===== src/rtl/mc_ctrl.sv =====
// Multi-cycle MIPS control unit: sequences fetch/decode/execute/memory/write-back
// over a shared datapath and decodes per-state enables and mux selects.
module mc_ctrl #(
    parameter int NOP_FAST = 1
) (
    input  logic       clk,
    input  logic       reset,
    input  logic [5:0] op,
    input  logic [5:0] funct,
    input  logic       zero,
    output logic       pc_we,
    output logic       ir_we,
    output logic       reg_we,
    output logic       mem_we,
    output logic       alu_src_b,
    output logic [1:0] alu_op,
    output logic       ext_op,
    output logic [1:0] reg_dst,
    output logic [1:0] mem_to_reg,
    output logic [1:0] npc_sel,
    output logic       retire,
    output logic [3:0] state
);

    typedef enum logic [3:0] {
        S_FETCH   = 4'd0,
        S_DECODE  = 4'd1,
        S_EXE_R   = 4'd2,
        S_WB_R    = 4'd3,
        S_EXE_I   = 4'd4,
        S_WB_I    = 4'd5,
        S_MEM_ADR = 4'd6,
        S_MEM_RD  = 4'd7,
        S_WB_MEM  = 4'd8,
        S_MEM_WR  = 4'd9,
        S_BRANCH  = 4'd10,
        S_JUMP    = 4'd11
    } state_t;

    localparam logic [1:0] ALU_ADD = 2'd0;
    localparam logic [1:0] ALU_SUB = 2'd1;
    localparam logic [1:0] ALU_OR  = 2'd2;
    localparam logic [1:0] ALU_LUI = 2'd3;

    state_t state_q, state_d;

    logic is_rtype, is_addu, is_subu, is_jr;
    logic is_ori, is_lui, is_lw, is_sw, is_beq, is_j, is_jal;

    assign is_rtype = (op == 6'h00);
    assign is_addu  = is_rtype && (funct == 6'h21);
    assign is_subu  = is_rtype && (funct == 6'h23);
    assign is_jr    = is_rtype && (funct == 6'h08);
    assign is_ori   = (op == 6'h0D);
    assign is_lui   = (op == 6'h0F);
    assign is_lw    = (op == 6'h23);
    assign is_sw    = (op == 6'h2B);
    assign is_beq   = (op == 6'h04);
    assign is_j     = (op == 6'h02);
    assign is_jal   = (op == 6'h03);

    logic       pc_we_c, ir_we_c, reg_we_c, mem_we_c, retire_c;

    always_ff @(posedge clk or posedge reset) begin
        if (reset) begin
            state_q <= S_FETCH;
        end else begin
            state_q <= state_d;
        end
    end

    always_comb begin
        state_d    = S_FETCH;
        pc_we_c    = 1'b0;
        ir_we_c    = 1'b0;
        reg_we_c   = 1'b0;
        mem_we_c   = 1'b0;
        retire_c   = 1'b0;
        alu_src_b  = 1'b0;
        alu_op     = ALU_ADD;
        ext_op     = 1'b0;
        reg_dst    = 2'd0;
        mem_to_reg = 2'd0;
        npc_sel    = 2'd0;

        case (state_q)
            S_FETCH: begin
                ir_we_c = 1'b1;
                pc_we_c = 1'b1;
                state_d = S_DECODE;
            end
            S_DECODE: begin
                if (is_addu || is_subu) begin
                    state_d = S_EXE_R;
                end else if (is_jr || is_j || is_jal) begin
                    state_d = S_JUMP;
                end else if (is_ori || is_lui) begin
                    state_d = S_EXE_I;
                end else if (is_lw || is_sw) begin
                    state_d = S_MEM_ADR;
                end else if (is_beq) begin
                    state_d = S_BRANCH;
                end else if (NOP_FAST != 0) begin
                    retire_c = 1'b1;
                    state_d  = S_FETCH;
                end else begin
                    state_d = S_EXE_R;
                end
            end
            S_EXE_R: begin
                alu_op  = is_subu ? ALU_SUB : ALU_ADD;
                state_d = S_WB_R;
            end
            S_WB_R: begin
                // Undecoded words reach here when NOP_FAST=0; they retire without writing.
                reg_we_c = is_addu || is_subu;
                reg_dst  = 2'd1;
                alu_op   = is_subu ? ALU_SUB : ALU_ADD;
                retire_c = 1'b1;
                state_d  = S_FETCH;
            end
            S_EXE_I: begin
                alu_src_b = 1'b1;
                alu_op    = is_lui ? ALU_LUI : ALU_OR;
                state_d   = S_WB_I;
            end
            S_WB_I: begin
                reg_we_c = 1'b1;
                retire_c = 1'b1;
                state_d  = S_FETCH;
            end
            S_MEM_ADR: begin
                alu_src_b = 1'b1;
                ext_op    = 1'b1;
                state_d   = is_sw ? S_MEM_WR : S_MEM_RD;
            end
            S_MEM_RD: begin
                alu_src_b = 1'b1;
                ext_op    = 1'b1;
                state_d   = S_WB_MEM;
            end
            S_WB_MEM: begin
                reg_we_c   = 1'b1;
                mem_to_reg = 2'd1;
                retire_c   = 1'b1;
                state_d    = S_FETCH;
            end
            S_MEM_WR: begin
                mem_we_c  = 1'b1;
                alu_src_b = 1'b1;
                ext_op    = 1'b1;
                retire_c  = 1'b1;
                state_d   = S_FETCH;
            end
            S_BRANCH: begin
                alu_op   = ALU_SUB;
                npc_sel  = 2'd1;
                pc_we_c  = zero;
                retire_c = 1'b1;
                state_d  = S_FETCH;
            end
            S_JUMP: begin
                pc_we_c  = 1'b1;
                npc_sel  = is_jr ? 2'd3 : 2'd2;
                retire_c = 1'b1;
                if (is_jal) begin
                    reg_we_c   = 1'b1;
                    reg_dst    = 2'd2;
                    mem_to_reg = 2'd2;
                end
                state_d = S_FETCH;
            end
            default: state_d = S_FETCH;
        endcase
    end

    // Reset is asynchronous, so enables are gated directly to block writes while it is held.
    assign pc_we  = pc_we_c  & ~reset;
    assign ir_we  = ir_we_c  & ~reset;
    assign reg_we = reg_we_c & ~reset;
    assign mem_we = mem_we_c & ~reset;
    assign retire = retire_c & ~reset;
    assign state  = state_q;

endmodule


===== config.mk =====
export PLATFORM = ihp-sg13g2
export DESIGN_NAME = mc_ctrl
export DESIGN_NICKNAME = d
export VERILOG_FILES = /design/src/rtl/mc_ctrl.sv
export SDC_FILE = /design/constraint.sdc
export NUM_CORES = 1
export LEC_CHECK = 0
export ABC_CLOCK_PERIOD_IN_PS = 900
export BUFFER_PORTS_ARGS = -buffer_cell sg13g2_buf_2
export CORE_AREA = 18 18 81 84
export CTS_CLUSTER_SIZE = 4
export DETAILED_ROUTE_END_ITERATION = 10
export DIE_AREA = 0 0 99 102
export PLACE_DENSITY = 0.62
export SETUP_SLACK_MARGIN = 0.3
export SLEW_MARGIN = 30
export SYNTH_ARGS = -nofsm -noshare
export SYNTH_HDL_FRONTEND = slang
export SYNTH_SLANG_ARGS = --single-unit

===== constraint.sdc =====
create_clock -name clk -period 0.9 [get_ports clk]
set_input_delay 0.18 -clock clk [delete_from_list [all_inputs] [get_ports clk]]
set_output_delay 0.18 -clock clk [all_outputs]
set_load 0.02 [all_outputs]

==> impl_results.md, run 1 <==
- Status: finished, violations left
- Failing checks: setup timing
- Layout area overhead: 144%
- WP data arrival: 0.97 ns
- Syn avg cell area: 10.6 µm²
- Skew final: 0.000522 ns
- First-pass GRT wire length: 6.67 mm
- DRC: 0
- Num CTS Buffers: 3
- Non-filler cells, final: roughly 200
- Clock sink total: 4
- Slack of the critical path: -0.246 ns
- Sequential share of the synthesized area: 18.4%
- Grt total ovfl: 0
- Clock Tree Buf Depth: 2
- RSZ-0062 raised after global routing: true
- Routed len/inst: between 20 and 25 µm
- Core box area: about 4000 µm²
- Leak Pwr: 119 nW
- Final nets: ~220
- Post-Synthesis Cells: 100
- Clk slew on worst S/H paths: 0.03 ns
- Critical Path RT: 0.72 ns
- Worst setup SP type: input port
- Vias in the first global route: ~1,100
- Max-Cap Viols: 0
- DP Wirelength: 3.12 mm
- Core Rows: 17
- Tap Count: 0
- Routability cong.: 0.501
- Initial Util: 26.5%
- CTS H-tree lvls: 1
- Largest net degree at the start of global routing: 7
- Ant diodes: 0
- Root Buffer: buf_2
- Iter 0 DRT Violations: 93
- # hold bufs at CTS: 0
- Insertion delay to the later sink of the worst-skew pair: 0.13 ns
- Min cycle time layout: around 1.1 ns
- Syn Std Cell Area: 1060 µm²
- Kind of critical path: input port to output port
- Synth area leaders: dfrbpq_1, nor2_1, o21ai_1, nand2_1, a21oi_1
- Die Y: 102 µm
- Initial antenna violation count: 0
- Most used DFF post-synth: dfrbpq_1
- CP max FO: 5
- # setup viols final: 19
- Final instance area: 2600 µm²
- Leading area contributor after synthesis: dfrbpq_1
- Setup crit start: op[2]
- Syn. warnings: 1
- Area after DPL: 1810 µm²
- GRT Util Overall: 5.76%
- Crit. End Element: output port
- Commonest cells post-synth: nor2_1, o21ai_1, nand2_1
- Die Wd: slightly below 100 µm
- Hold Crit Class: input port to flip-flop
- Vias: 1,090
- Slew HR: slightly above 90%
- Final core utilization: 64.8%
- Yosys top cell area share: 18.4%
- Average via count per standard cell: 5.29
- Layout cell share with drive strength beyond 1: a little under half
- Drt total wl: around 4.4 mm
- Hold Violations, Final: 0
- DP Cell Count: 180
- Most frequent cell after synthesis: nor2_1
- CTS tree: done
- Pins over their slew limit: 0
- Fill cells: 213
- I/O Buffers: 33
- VDD IR max: between 6000 and 7000 µV
- Die Footprint: approximately 10,000 µm²
- Syn_nets: 115
- # IOs: 34
- Synth unique cells: 25
- Cell Pwr Density: 693 nW/µm²
- Worst-Margin Slew: 0.176 ns
- Pre-antenna DRT Iters: 4
- Largest register FFs: 4
- Hold path start: funct[2]
- Tcrit/Tclk final: 127%
- Achievable Freq: 872 MHz
- Number of synthesized register bits: 4
- Reg-to-Reg Start: state[1]
- Antenna-violating nets left: 0
- Max-fanout violation count: 0
==> cell families (layout without fill, tap and decap cells) <==
| kind of cell | after synthesis | after routing | share of synthesized area (%) |
|---|---|---|---|
| simple gates | 61 | 61 | 51.9 |
| compound gates | 23 | 23 | 21.7 |
| buf+inv | 11 | 117 | 6.31 |
| flops | 4 | 4 | 18.4 |
| mux | 1 | 1 | 1.71 |
==> critical path: stages <==
cell and delay, ns:
buf_16 0.06, or4_1 0.25, nor2b_2 0.11, a221oi_1 0.12, a21o_1 0.16, buf_8 0.09
==> final timing paths <==
check	slack, ns	cells past startpoint	to
max	-0.25	6	retire
min	0.34	4	state[0]
max reg2reg	-0.15	8	state[1]
min reg2reg	0.47	3	state[3]
max in group asynchronous	0.39	3	state[3]
min in group asynchronous	0.49	3	state[2]
==> final cells by class <==
type	instances	area, µm²	share of cell area (%)
multi-input cells	85	960	36.9
flip-flops and latches	4	203	7.82
inverters	8	43.5	1.68
clock buffers	3	27.2	1.05
repair buffers	106	1360	52.5
==> per-layer routing <==
layer   up-vias  track usage, %  wire length [µm]
Metal1      567               -                 -
Metal5        -               0                 0
Metal4        0               0                66
Metal3       23            8.81              1750
Metal2      500            14.8              2620
==> cell usage in the layout (no fill, tap or decap), drive strengths merged, types with 2 or more instances in the layout <==
cell type  count
a21o           2
or2            5
buf          109
nor2          14
a22oi          2
nand2          9
and2           2
nand4          2
inv            8
nor2b          5
nand3b         2
and3           2
nor4           5
o21ai         10
a21oi          7
a221oi         2
nor3           6
nand2b         6
dfrbpq         4
==> stage by stage <==
stage | total power, mW | hold WS, ns | setup slack, ns | setup TNS, ns
2_1_floorplan | 0.833 | 0.295 | -0.129 | -0.435
3_3_place_gp | 1.12 | 0.428 | -0.236 | -1.48
3_5_place_dp | 1.13 | 0.426 | -0.261 | -1.68
4_1_cts | 1.54 | 0.343 | -0.221 | -2.31
5_1_grt | 1.90 | 0.352 | -0.295 | -4.37
6_report | 1.80 | 0.342 | -0.246 | -3.13
==> repair_timing <==
item | CTS | global route
setup endpoints to repair | 23 | 23
resized for setup | 33 | 31
pin swaps | 13 | 17
setup buffers | 10 | 13
==> power by group <==
| part | internal, mW | switching (mW) | total (mW) |
|---|---|---|---|
| combinational | 0.783 | 0.550 | 1.33 |
| sequential | 0.316 | 0.0472 | 0.363 |
| clock | 0.0648 | 0.0392 | 0.104 |
| total | 1.16 | 0.637 | 1.80 |
(Power assumes the default switching activity.)
==> run 2: changes to the inputs <==
--- a/config.mk
+++ b/config.mk
@@ -7,10 +7,10 @@
 export LEC_CHECK = 0
 export ABC_CLOCK_PERIOD_IN_PS = 900
 export BUFFER_PORTS_ARGS = -buffer_cell sg13g2_buf_2
-export CORE_AREA = 18 18 81 84
+export CORE_AREA = 20 20 83 86
 export CTS_CLUSTER_SIZE = 4
 export DETAILED_ROUTE_END_ITERATION = 10
-export DIE_AREA = 0 0 99 102
+export DIE_AREA = 0 0 103 106
 export PLACE_DENSITY = 0.62
 export SETUP_SLACK_MARGIN = 0.3
 export SLEW_MARGIN = 30
==> run 2 against run 1 <==
  * The flow still finishes with violations (setup timing)
  * Die area increased by 8.1%
  * Clock skew is 0.00086 ns higher
  * Via count is 2.0% higher
  * Total power grew 1.5%
  * Clock power increased by 8%
  * Register-to-register slack better by 0.10 ns
  * Worst hold slack lost 0.023 ns
  * Routed wire length up 8.6%
  * Utilization increased by 4.9 points
  * Cell count is 0.49% lower
  * Global-route usage up 0.051 points
  * Largest power group unchanged
==> impl_results.md, run 2 (synthesis results as in run 1) <==
- TNS Setup: -2.92 ns (+0.206 ns)
- Flop2flop setup slack: -0.05 ns (+0.10 ns)
- Worst-Margin Slew: 0.198 ns (+0.0219 ns)
- Layout area overhead: 147%
- Tcrit/Tclk final: 128% (+0.51 points)
- Vias: 1,112 (+2.0%)
- Critical Path RT: 0.72 ns (about the same)
- Routed wl Metal4: 192 µm (+190%)
- CP max FO: 5 (unchanged)
- # IOs: 34 (unchanged)
- Grt total ovfl: 0 (unchanged)
- Achievable Freq: 869 MHz (-0.40%)
- Critical Path Max Stage Delay: 0.21 ns (-0.04 ns)
- VDD IR max: 2620 µV (-59%)
- Ant diodes: 0 (unchanged)
- Core box area: 3770 µm² (-5.9%)
- Iter 0 DRT Violations: 44 (-53%)
- Hold Crit Class: input port to flip-flop
- Num CTS Buffers: 3 (unchanged)
- Final nets: 222 (-0.45%)
- CP delay by family, top: buffers and inverters
- Final instance area: 2630 µm² (+1.2%)
- DP Wirelength: 3.32 mm (+6.3%)
- Clock sink total: 4 (unchanged)
- Hold Violations, Final: 0 (unchanged)
- Failing checks: setup timing
- DRC: 0 (unchanged)
- Initial Util: 28.2% (+1.7 points)
- Clk slew on worst S/H paths: 0.03 ns (about the same)
- Vias in the first global route: 1,077 (+1.1%)
- First-pass GRT wire length: 6.95 mm (+4.1%)
- GRT Util Overall: 5.81% (+0.051 points)
- CTS tree: done
- Setup crit start: state[0]
- Most common cell after layout, fill and taps aside: buf_1
- Pins over their slew limit: 0 (unchanged)
- Crit. End Element: output port
- Most frequent cells in the layout: buf_1, buf_2, buf_8
- Average via count per standard cell: 5.42 (+2.5%)
- Insertion delay to the later sink of the worst-skew pair: 0.14 ns (about the same)
- Status: finished, violations left
- WP data arrival: 0.97 ns (about the same)
- Sequential fraction of design power: 20.0% (about the same)
- Hold path start: op[0]
- Tap Count: 0 (unchanged)
- # setup viols final: 19 (unchanged)
- CTS H-tree lvls: 1 (unchanged)
- Stages on worst setup path: 7 (+1)
- R2R Path End: state[3]
- Antenna-violating nets left: 0 (unchanged)
- Kind of critical path: flip-flop to output port
- R2R depth: 6 (-2)
- Max-fanout violation count: 0 (unchanged)
- Crit-path cells: buf_2 -> nand2_2 -> buf_1 -> nor3_2 -> o21ai_1 -> a21oi_2 -> buf_8
- Sw frac: 35.2% (-0.19 points)
- Pwr Total: 1.83 mW (+1.5%)
- Slew HR: 92.1% (-0.87 points)
- Internal: 1.18 mW (+1.8%)
- Min cycle time layout: 1.15 ns (+0.00463 ns)
- Leak Pwr: 101 nW (-15%)
- Buffer and inverter count on the worst path: 3 (+1)
- Largest register FFs: 4 (unchanged)
- I/O Buffers: 33 (unchanged)
- Skew final: 0.00139 ns (+0.000864 ns)
- Clock power share: 6.1% (+0.3 points)
- Sw Pwr: 643 µW (+0.92%)
- Die Y: 106 µm (+3.9%)
- Root Buffer: buf_2
- Layout cell share with drive strength beyond 1: 46.8% (+0.23 points)
- Area after DPL: 1780 µm² (-1.5%)
- Initial antenna violation count: 0 (unchanged)
- Die Wd: 103 µm (+4.0%)
- Largest net degree at the start of global routing: 7 (unchanged)
- Routability cong.: 0.557 (+11%)
- Metal2 Wirelength: 2.88 mm (+10%)
- Die Footprint: 10,900 µm² (+8.1%)
- Critical path's slowest cell: dfrbpq_2
- CP endpoint: reg_we
- Metal3 wire len: 1.74 mm (-0.52%)
- Reg-to-Reg Start: state[0]
- Comb power frac: 73.9% (-0.2 points)
- Max-Cap Viols: 0 (unchanged)
- Pre-antenna DRT Iters: 4 (unchanged)
- Worst setup SP type: flip-flop
- Slack of the critical path: -0.251 ns (-0.00463 ns)
- Drt total wl: 4.81 mm (+8.6%)
- Core Rows: 16 (-1)
- Clock Tree Buf Depth: 2 (unchanged)
- RSZ-0062 raised after global routing: true
- Cell Pwr Density: 695 nW/µm² (+0.28%)
- Final core utilization: 69.7% (+4.9 points)
- Routed len/inst: 23.4 µm (+9.1%)
==> run 2: cell count changes in the layout (fill, tap and decap cells not counted), moves of 2 or more <==
cell,delta
nor4_2,-2
buf_1,-3
buf_8,+2
nor4_1,+2
nand2_2,-2
nand2_1,+2
buf_4,-2
==> run 2: through the flow <==
step | setup WS (ns) | hold slack [ns] | instances
floorplan | -0.129 | 0.295 | 100
global placement | -0.214 | 0.375 | 179
detailed placement | -0.245 | 0.378 | 179
CTS | -0.223 | 0.336 | 195
global route | -0.302 | 0.329 | 205
finish | -0.251 | 0.320 | 205
==> run 2: cell type report <==
class | instances | area [µm²]
Timing Repair Buffer | 105 | 1420
Inverter | 8 | 43.5
Fill cell | 192 | 1140
Multi-Input combinational cell | 85 | 940
Sequential cell | 4 | 203
Clock buffer | 3 | 27.2
==> run 2: worst reg2reg max path: stages, from the launching register on <==
cell and delay (ns):
dfrbpq_2 0.21, nor2b_2 0.18, buf_1 0.10, buf_1 0.07
and3_1 0.12, a221oi_1 0.07, a21oi_1 0.09
==> run 2: what timing repair did <==
action	in CTS	in global routing
setup endpoints to repair	23	23
setup buffers	13	10
pin swaps	11	16
hold buffers	0	0
resized for setup	35	38
endpoints found under the hold margin	0	0
cloned	0	0
==> run 2: power by group through the flow <==
| stage | Clock [mW] | Sequential [mW] | Combinational, mW |
|---|---|---|---|
| after global routing | 0.123 | 0.372 | 1.44 |
| after detailed placement | 0 | 0.369 | 0.740 |
| final | 0.112 | 0.366 | 1.35 |
| after floorplan | 0 | 0.378 | 0.455 |
| after global placement | 0 | 0.367 | 0.717 |
| after CTS | 0.111 | 0.368 | 1.13 |
==> run 2: worst min-delay path by stage <==
stage,end,depth (start not counted)
floorplan,state[2],2
global placement,state[2],2
detailed placement,state[3],2
CTS,state[2],4
global route,state[2],4
finish,state[2],4
==> run 2: routing by layer <==
metal	vias up	GRT usage (%)	part of all wire (%)
Metal2	514	17.4	60
Metal3	34	7.41	36
Metal5	-	0	0
Metal4	0	0	4.0
Metal1	564	-	-
==> run 3: changes to the inputs <==
--- a/config.mk
+++ b/config.mk
@@ -5,7 +5,7 @@
 export SDC_FILE = /design/constraint.sdc
 export NUM_CORES = 1
 export LEC_CHECK = 0
-export ABC_CLOCK_PERIOD_IN_PS = 900
+export ABC_CLOCK_PERIOD_IN_PS = 1000
 export BUFFER_PORTS_ARGS = -buffer_cell sg13g2_buf_2
 export CORE_AREA = 20 20 83 86
 export CTS_CLUSTER_SIZE = 4
==> constraint.sdc (replaced) <==
create_clock -name clk -period 1 [get_ports clk]
set_input_delay 0.2 -clock clk [delete_from_list [all_inputs] [get_ports clk]]
set_output_delay 0.2 -clock clk [all_outputs]
set_load 0.02 [all_outputs]
==> run 3 against run 2 <==
  * The flow still finishes with violations (setup timing)
  * Via count shrank 6.5%
  * First-iteration DRC count is 34% higher
  * Combinational power is 23% lower
  * Largest cell class unchanged
==> impl_results.md, run 3 (synthesis results as in run 1) <==
- Metal2 Wirelength: 2.40 mm (-17%)
- Max-Cap Viols: 0 (unchanged)
- Sw frac: 37.0% (+1.9 points)
- Routability cong.: 0.534 (-4.1%)
- Ant diodes: 0 (unchanged)
- Clock Tree Buf Depth: 2 (unchanged)
- Num CTS Buffers: 3 (unchanged)
- Hold path depth: 2 (-2)
- Pre-antenna DRT Iters: 4 (unchanged)
- Initial antenna violation count: 0 (unchanged)
- # IOs: 34 (unchanged)
- I/O Buffers: 33 (unchanged)
- Initial Util: 28.2% (unchanged)
- Die Footprint: 10,900 µm² (unchanged)
- Iter 0 DRT Violations: 59 (+34%)
- Vias: 1,040 (-6.5%)
- Status: finished, violations left
- Most frequent cells in the layout: buf_1, buf_2, buf_8
- Largest register FFs: 4 (unchanged)
- Grt total ovfl: 0 (unchanged)
- DP Cell Count: 163 (-8.9%)
- Die Wd: 103 µm (unchanged)
- Largest net degree at the start of global routing: 9 (+2)
- Worst setup SP type: input port
- Drt total wl: 4.15 mm (-14%)
- Min cycle time layout: about 1.2 ns
- Die Y: 106 µm (unchanged)
- Clock sink total: 4 (unchanged)
- Failing checks: setup timing
- Clock power share: 6.9% (+0.8 points)
- Hold Violations, Final: 0 (unchanged)
- First-pass GRT wire length: 6.32 mm (-9.0%)
- Layout area overhead: 115%
- Comb power frac: 70.4% (-3.5 points)
- Worst-Margin Slew: 0.221 ns (+0.0230 ns)
- Hold Crit Class: flip-flop to flip-flop
- Pwr Total: 1.48 mW (-19%)
- Vias in the first global route: 1,004 (-6.8%)
- Crit. End Element: output port
- Most common cell after layout, fill and taps aside: buf_1
- Antenna-violating nets left: 0 (unchanged)
- Core box area: 3770 µm² (unchanged)
- Core Rows: 16 (unchanged)
- Clk slew on worst S/H paths: 0.03 ns (about the same)
- CTS tree: done
- Sw Pwr: 549 µW (-15%)
- Tcrit/Tclk final: 118%
- Slack of the critical path: -0.179 ns (+0.0722 ns)
- Metal3 wire len: 1.61 mm (-7.3%)
- Insertion delay to the later sink of the worst-skew pair: 0.14 ns (about the same)
- Sequential fraction of design power: 22.7% (+2.7 points)
- VDD IR max: 2840 µV (+8.4%)
- Achievable Freq: 848 MHz
- Leak Pwr: 113 nW (+12%)
- Cell Pwr Density: 650 nW/µm² (-6.4%)
- # setup viols final: 14 (-5)
- GRT Util Overall: 5.10% (-0.71 points)
- Layout cell share with drive strength beyond 1: 43.2% (-3.6 points)
- Max-fanout violation count: 0 (unchanged)
- Critical Path RT: 0.80 ns (+0.08 ns)
- Internal: 934 µW (-21%)
- Final nets: 209 (-5.9%)
- DRC: 0 (unchanged)
- Non-filler cells, final: 192 (-6.3%)
- Tap Count: 0 (unchanged)
- Root Buffer: buf_2
- DP Wirelength: 2.98 mm (-10%)
- CTS H-tree lvls: 1 (unchanged)
- CP max FO: 6 (+1)
- Kind of critical path: input port to output port
- Skew final: 0.00321 ns (+0.00183 ns)
- RSZ-0062 raised after global routing: true
- Average via count per standard cell: 5.42 (-0.14%)
- Routed len/inst: 21.6 µm (-7.8%)
- Slew HR: 91.2% (-0.92 points)
- R2R depth: 6 (unchanged)
- WP data arrival: 0.98 ns (about the same)
- Pins over their slew limit: 0 (unchanged)
- # hold bufs at CTS: 0 (unchanged)
- Routed wl Metal4: 138 µm (-28%)
-- run 3: what timing repair did --
| action | 4_1_cts | 5_1_grt |
|---|---|---|
| pin swaps | 17 | 13 |
| gates resized for setup | 24 | 19 |
| setup endpoints to repair | 21 | 23 |
| setup buffers | 16 | 10 |
-- run 3: path summary, 6_finish.rpt --
kind                           from       end  slack [ns]
hold reg to reg            state[3]  state[3]        0.40
setup / recovery              op[5]    retire       -0.18
max in group asynchronous     reset  state[0]        0.49
setup reg to reg           state[0]  state[3]        0.06
hold / removal             state[3]  state[3]        0.40
min in group asynchronous     reset  state[3]        0.49
-- run 3: routing by layer --
| layer | vias up | track usage [%] | part of all wire, % |
|---|---|---|---|
| Metal1 | 538 | - | - |
| Metal3 | 43 | 7.11 | 39 |
| Metal5 | - | 0 | 0 |
| Metal2 | 459 | 14.4 | 58 |
| Metal4 | 0 | 0 | 3.3 |
-- run 3: critical path: stages --
cell and delay, ns:
buf_8 0.06, buf_4 0.08, nand2_1 0.04, o21ai_1 0.06, a221oi_1 0.24, a21o_1 0.20, buf_8 0.10
-- run 3: power by group through the flow --
stage | clock network, mW | registers, mW | logic (mW)
floorplan | 0 | 0.342 | 0.409
global placement | 0 | 0.341 | 0.587
detailed placement | 0 | 0.340 | 0.592
CTS | 0.0993 | 0.333 | 0.853
global route | 0.110 | 0.344 | 1.11
finish | 0.102 | 0.337 | 1.04
-- run 3: area by class of cell --
class,instances,area (µm²)
Multi-Input combinational cell,85,914
Clock buffer,3,27.2
Inverter,8,45.4
Timing Repair Buffer,92,1090
Sequential cell,4,203
Fill cell,215,1490
-- run 3: metrics by stage --
step | area (µm²) | hold WS (ns) | setup TNS (ns) | worst slack (ns) | utilization (%)
finish | 2280 | 0.397 | -1.31 | -0.179 | 60.4
global placement | 1670 | 0.381 | -0.787 | -0.158 | 44.2
floorplan | 1180 | 0.310 | -0.0680 | -0.0495 | -
detailed placement | 1670 | 0.384 | -0.966 | -0.193 | 44.2
global route | 2280 | 0.403 | -2.22 | -0.223 | 60.4
CTS | 2010 | 0.372 | -1.20 | -0.175 | 53.2
